## src/rtl/fp_mult_pkg.sv

```systemverilog
// Shared types and constants for the FP multiplier datapath blocks.
package fp_mult_pkg;

    typedef enum logic [1:0] {
        IDLE = 2'd0,
        RUN  = 2'd1,
        DONE = 2'd2
    } state_t;

    localparam int MANT_W = 24;

endpackage

```

## src/rtl/mant_seq_mult_ctrl_if.sv

```systemverilog
// Operand/product handshake bundle between unpack, the mantissa multiplier and normalize.
interface mant_seq_mult_ctrl_if
    import fp_mult_pkg::*;
#(
    parameter int WIDTH = MANT_W
);
    logic                 in_valid;
    logic                 in_ready;
    logic [WIDTH-1:0]     a;
    logic [WIDTH-1:0]     b;
    logic                 out_valid;
    logic                 out_ready;
    logic [2*WIDTH-1:0]   product;
    logic                 busy;

    modport master (
        output in_valid, a, b, out_ready,
        input  in_ready, out_valid, product, busy
    );

    modport slave (
        input  in_valid, a, b, out_ready,
        output in_ready, out_valid, product, busy
    );
endinterface

```

## src/rtl/mant_seq_mult_ctrl_ripple_adder.sv

```systemverilog
// Ripple-carry adder built as a chain of full-adder cells, plus the cell itself.
module full_adder (
    input  logic a,
    input  logic b,
    input  logic cin,
    output logic s,
    output logic cout
);
    assign s    = a ^ b ^ cin;
    assign cout = (a & b) | (cin & (a ^ b));
endmodule

module ripple_adder #(
    parameter int WIDTH = 24
) (
    input  logic [WIDTH-1:0] in0,
    input  logic [WIDTH-1:0] in1,
    input  logic             cin,
    output logic [WIDTH-1:0] out,
    output logic             cout
);
    logic [WIDTH:0] carry;

    assign carry[0] = cin;
    assign cout     = carry[WIDTH];

    for (genvar i = 0; i < WIDTH; i++) begin : g_bit
        full_adder u_fa (
            .a    (in0[i]),
            .b    (in1[i]),
            .cin  (carry[i]),
            .s    (out[i]),
            .cout (carry[i+1])
        );
    end
endmodule

```

## src/rtl/mant_seq_mult_ctrl.sv

```systemverilog
// Shift-and-add mantissa multiplier: one shared adder iterated WIDTH times per product.
//
// state | meaning
// IDLE  | ready for operands, product register holds last value
// RUN   | one add/shift iteration per cycle, WIDTH cycles total
// DONE  | product presented until downstream accepts
module mant_seq_mult_ctrl
    import fp_mult_pkg::*;
#(
    parameter int WIDTH = MANT_W
) (
    input  logic              clk,
    input  logic              rst,
    mant_seq_mult_ctrl_if.slave bus
);
    localparam int CW = (WIDTH > 1) ? $clog2(WIDTH) : 1;
    localparam logic [CW-1:0] LAST = CW'(WIDTH - 1);

    state_t               state;
    state_t               state_nxt;
    logic [WIDTH-1:0]     mcand;
    logic [2*WIDTH-1:0]   preg;
    logic [CW-1:0]        cnt;
    logic [WIDTH-1:0]     add_in1;
    logic [WIDTH-1:0]     add_sum;
    logic                 add_cout;
    logic                 in_ready;
    logic                 out_valid;
    logic                 busy;

    assign add_in1 = preg[0] ? mcand : '0;

    ripple_adder #(.WIDTH(WIDTH)) u_adder (
        .in0  (preg[2*WIDTH-1:WIDTH]),
        .in1  (add_in1),
        .cin  (1'b0),
        .out  (add_sum),
        .cout (add_cout)
    );

    always_ff @(posedge clk) begin
        if (rst) begin
            state <= IDLE;
            mcand <= '0;
            preg  <= '0;
            cnt   <= '0;
        end else begin
            state <= state_nxt;
            case (state)
                IDLE: begin
                    if (bus.in_valid) begin
                        mcand <= bus.a;
                        preg  <= {{WIDTH{1'b0}}, bus.b};
                        cnt   <= '0;
                    end
                end
                RUN: begin
                    // carry out of the adder becomes the new MSB as the pair shifts right
                    preg <= {add_cout, add_sum, preg[WIDTH-1:1]};
                    cnt  <= cnt + 1'b1;
                end
                default: ;
            endcase
        end
    end

    always_comb begin
        state_nxt = state;
        in_ready  = 1'b0;
        out_valid = 1'b0;
        busy      = 1'b0;
        case (state)
            IDLE: begin
                in_ready = 1'b1;
                if (bus.in_valid) state_nxt = RUN;
            end
            RUN: begin
                busy = 1'b1;
                if (cnt == LAST) state_nxt = DONE;
            end
            DONE: begin
                busy      = 1'b1;
                out_valid = 1'b1;
                if (bus.out_ready) state_nxt = IDLE;
            end
            default: state_nxt = IDLE;
        endcase
    end

    assign bus.in_ready  = in_ready;
    assign bus.out_valid = out_valid;
    assign bus.busy      = busy;
    assign bus.product   = preg;

endmodule

```

## src/flat_wrapper.sv

```systemverilog
// flat-port wrapper written by rule: the top's interface ports become plain ports
module mant_seq_mult_ctrl_flat import fp_mult_pkg::*;
#(
    parameter int WIDTH = MANT_W
)
  (clk, rst, bus_in_valid, bus_a, bus_b, bus_out_ready, bus_in_ready, bus_out_valid, bus_product, bus_busy);
  mant_seq_mult_ctrl_if #(.WIDTH(WIDTH)) bus_i ();
  input  logic clk;
  input  logic rst;
  input wire logic [$bits(bus_i.in_valid)-1:0] bus_in_valid;
  input wire logic [$bits(bus_i.a)-1:0] bus_a;
  input wire logic [$bits(bus_i.b)-1:0] bus_b;
  input wire logic [$bits(bus_i.out_ready)-1:0] bus_out_ready;
  output wire logic [$bits(bus_i.in_ready)-1:0] bus_in_ready;
  output wire logic [$bits(bus_i.out_valid)-1:0] bus_out_valid;
  output wire logic [$bits(bus_i.product)-1:0] bus_product;
  output wire logic [$bits(bus_i.busy)-1:0] bus_busy;
  assign bus_i.in_valid = bus_in_valid;
  assign bus_i.a = bus_a;
  assign bus_i.b = bus_b;
  assign bus_i.out_ready = bus_out_ready;
  assign bus_in_ready = bus_i.in_ready;
  assign bus_out_valid = bus_i.out_valid;
  assign bus_product = bus_i.product;
  assign bus_busy = bus_i.busy;
  mant_seq_mult_ctrl #(.WIDTH(WIDTH)) u_core (.clk(clk), .rst(rst), .bus(bus_i));
endmodule
```

## config.mk

```make
export PLATFORM = ihp-sg13g2
export DESIGN_NAME = mant_seq_mult_ctrl_flat
export DESIGN_NICKNAME = d
export VERILOG_FILES = /design/src/rtl/fp_mult_pkg.sv /design/src/rtl/mant_seq_mult_ctrl_if.sv /design/src/rtl/mant_seq_mult_ctrl_ripple_adder.sv /design/src/rtl/mant_seq_mult_ctrl.sv /design/src/flat_wrapper.sv
export SDC_FILE = /design/constraint.sdc
export NUM_CORES = 1
export LEC_CHECK = 0
export BUFFER_PORTS_ARGS = -buffer_cell sg13g2_buf_2
export CORE_MARGIN = 20
export CORE_UTILIZATION = 58
export CTS_BUF_LIST = sg13g2_buf_2 sg13g2_buf_4 sg13g2_buf_8
export DETAILED_ROUTE_END_ITERATION = 8
export PLACE_DENSITY = 0.89
export SLEW_MARGIN = 0
export SYNTH_ARGS = -nofsm -noshare
export SYNTH_HDL_FRONTEND = slang
export SYNTH_SLANG_ARGS = --single-unit
```

## constraint.sdc

```tcl
create_clock -name clk -period 3.3 [get_ports clk]
set_input_delay 0.495 -clock clk [delete_from_list [all_inputs] [get_ports clk]]
set_output_delay 0.495 -clock clk [all_outputs]
set_load 0.02 [all_outputs]
```

==> run metrics <==
Area contributors post-synth dfrbpq_1 41%, nand2_1 11%, a21oi_1 9.2%; flop-to-flop setup slack 0.44 ns; vias in the first global route just under 5,000; first-pass GRT wire length 30,910 µm; cell count after synthesis 702; pin count of the biggest net entering global routing 17; Worst Setup Path Type reg -> reg; failing checks max-fanout violations; outcome complete, but fails checks; LEAKAGE 0.3321 µW; Ant. Diodes 0; #FFs+latches synth 79; peak per-stage delay on the critical path around 0.26 ns; ANT nets after route 0; Total Routed Length just under 20,000 µm; Critical-path top delay cell a221oi_1; crit path time final 2.862 ns; count leader, synth nand2_1; TritonCTS clock tree built; Clock Tree Buf Depth 2; Max-Cap Viols 0; Final Setup Violations 0; Starting Density 61.19%; max-fanout violation count 1; clock network power share 28.1%; CTS root buf buf_4; global route overflow 0; cell taking the most area after synthesis dfrbpq_1; n_taps 0; DRC 0; Row Count 32; CORE AREA 15,390 µm²; TritonCTS buffer count 17; Layout area overhead 17.46%; clk_skew 0.003424 ns; Setup TNS Final 0 ns; first-pass iteration count of the detailed router 4; hold buffers post-CTS 0; Psw about 400 µW; cts repair resizes 0; Final Hold Viols 0; Fmax 0.3494 GHz; non-filler cells, final 875; placed cells 857; Metal4 wire len 860 µm; Worst setup SP type flip-flop; Worst path most repeated cell a221oi_1; Reg2Reg Depth 16; most used flip-flop cell after synthesis dfrbpq_1; CP top delay family compound AO/OA/AOI/OAI gates; Die Y between 150 and 200 µm; Commonest cells post-synth 144 x nand2_1, 95 x a21oi_1, 82 x nor2_1, 79 x dfrbpq_1, 71 x buf_1; Sink Count 79; Synth warnings 1; critical path endpoint category flip-flop; via/cell ratio 5.823; DR vias 5,095; wire per inst 22.04 µm; period utilisation layout around 87%; wire length on Metal2 10,410 µm; post-synth cell types 32; critical path cell sequence a22oi_1, o21ai_1, a221oi_1, or3_2, a221oi_1, or3_1, a221oi_1, nor4_1, nor4_2, buf_1, a221oi_1, o21ai_1, a21o_1, nand3_1, xnor2_1, o21ai_1; die area 28,020 µm²; GPL Wtd Cong around 0.54; Post-CTS Setup Bufs 0; sequential area share after synthesis about two fifths; unrepaired setup endpoints after global routing false; wire length on Metal3 8019 µm; pins over their slew limit 0; Layout fillers 710; hpwl dp 15,310 µm; Flop pwr share 63.2%; share of cells above drive strength 1 about 14%; WP data arrival 3.07 ns; initial antenna violation count 0; Min Hold Slack between 0.3 and 0.4 ns; Max rail drop VDD ~0.0022 V; Post-Synthesis Cell Area 9415 µm²; Syn Area/Cell ~13 µm²; Crit path depth 16; worst hold path class reg -> reg; DR iter-0 viols 412; CP required 3.51 ns; worst skew pair latency 0.34 ns; H-tree depth 4; hold-critical path depth 2; max_slew headroom about nine tenths; I/O pin cnt between 100 and 150; Die Span X 167.4 µm; share of the synthesized area in the top cell type 41.11%; Internal Pwr Total 1777 µW; Sw Share 17.94%; PwrDens between 150 and 200 nW/µm²; Total GRT Usage 9.396%; sum of buffers and inverters on the critical path 1; Worst-path clk slew 0.03 ns; port bufs 102; worst-path fanout max 6; actual slew at the worst max-slew pin 0.2575 ns; nets@finish 928; Comb power frac 8.7%
## state kept, by name, indices dropped and copies added, names as in the netlist
name,cells
u_core.cnt,5
u_core.bus.product,48
u_core.mcand,24
u_core.state,2
## per-stage QoR
step / instance area [µm²] / setup slack [ns] / util (%) / power [µW]
after floorplan: 9981 / 0.7501 / - / 1494
after global placement: 10660 / 0.6469 / 69.29 / 1558
after detailed placement: 10660 / 0.5079 / 69.29 / 1566
after CTS: 11060 / 0.4636 / 71.88 / 2175
after global routing: 11060 / 0.1965 / 71.88 / 2238
final: 11060 / 0.4381 / 71.88 / 2166
## cell families (layout without fill, tap and decap cells)
family	Yosys count	after routing	share of synthesized area [%]
buffers and inverters	104	199	8.249
and+or+nand+nor	299	299	25.35
muxes	2	2	0.3855
xor gates and xnor gates	43	43	6.630
DFF	79	79	41.11
other	1	79	0.07710
AOI/OAI and AO/OA	174	174	18.20
## metal layers
metal   global-route usage, %  vias up
Metal3                  13.66      207
Metal2                  25.32     2239
Metal1                      -     2647
Metal5                      0        -
Metal4                0.01615        2
## worst register-to-register path, stage delays in order (launching register included)
cell and delay, ns:
dfrbpq_1 0.22, a22oi_1 0.15, o21ai_1 0.11, a221oi_1 0.26, or3_2 0.20, a221oi_1 0.08
or3_1 0.21, a221oi_1 0.24, nor4_1 0.11, nor4_2 0.25, buf_1 0.19, a221oi_1 0.15
o21ai_1 0.13, a21o_1 0.12, nand3_1 0.11, xnor2_1 0.13, o21ai_1 0.09
## final timing paths
check,startpoint,to
max reg2reg,u_core.bus.product[24]$_SDFFE_PP0P_,u_core.bus.product[46]$_SDFFE_PP0P_
min,u_core.bus.product[8]$_SDFFE_PP0P_,u_core.bus.product[8]$_SDFFE_PP0P_
max,u_core.bus.product[24]$_SDFFE_PP0P_,u_core.bus.product[46]$_SDFFE_PP0P_
min reg2reg,u_core.bus.product[8]$_SDFFE_PP0P_,u_core.bus.product[8]$_SDFFE_PP0P_
## layout make-up
cell class	count	area, µm²	area share [%]
clock buffers	17	391.9	3.544
clock inverters	1	5.443	0.04922
inverters	23	125.2	1.132
multi-input cells	518	4761	43.05
flip-flops and latches	79	3870	35.00
tie cells	79	573.4	5.185
repair buffers	158	1332	12.04
## cell usage in the layout (no fill, tap or decap), drive strengths merged
cell / n
or2: 6
buf: 175
xor2: 5
a22oi: 31
nor2b: 3
nand2: 144
o21ai: 31
mux2: 2
and2: 9
nor4: 6
xnor2: 38
a21oi: 96
and3: 6
nand2b: 9
a221oi: 9
nand3b: 1
or3: 3
nand3: 15
inv: 24
tiehi: 79
nor2: 82
nand4: 4
or4: 3
dfrbpq: 79
a21o: 7
nor3: 8
## power by group through the flow
stage / Clock, µW / Combinational, µW / Sequential [µW]
6_report: 609 / 189 / 1370
4_1_cts: 621 / 186 / 1370
2_1_floorplan: 0 / 115 / 1380
5_1_grt: 657 / 210 / 1370
3_3_place_gp: 0 / 180 / 1380
3_5_place_dp: 0 / 185 / 1380
Note: power is estimated with default switching activity, not from simulation.
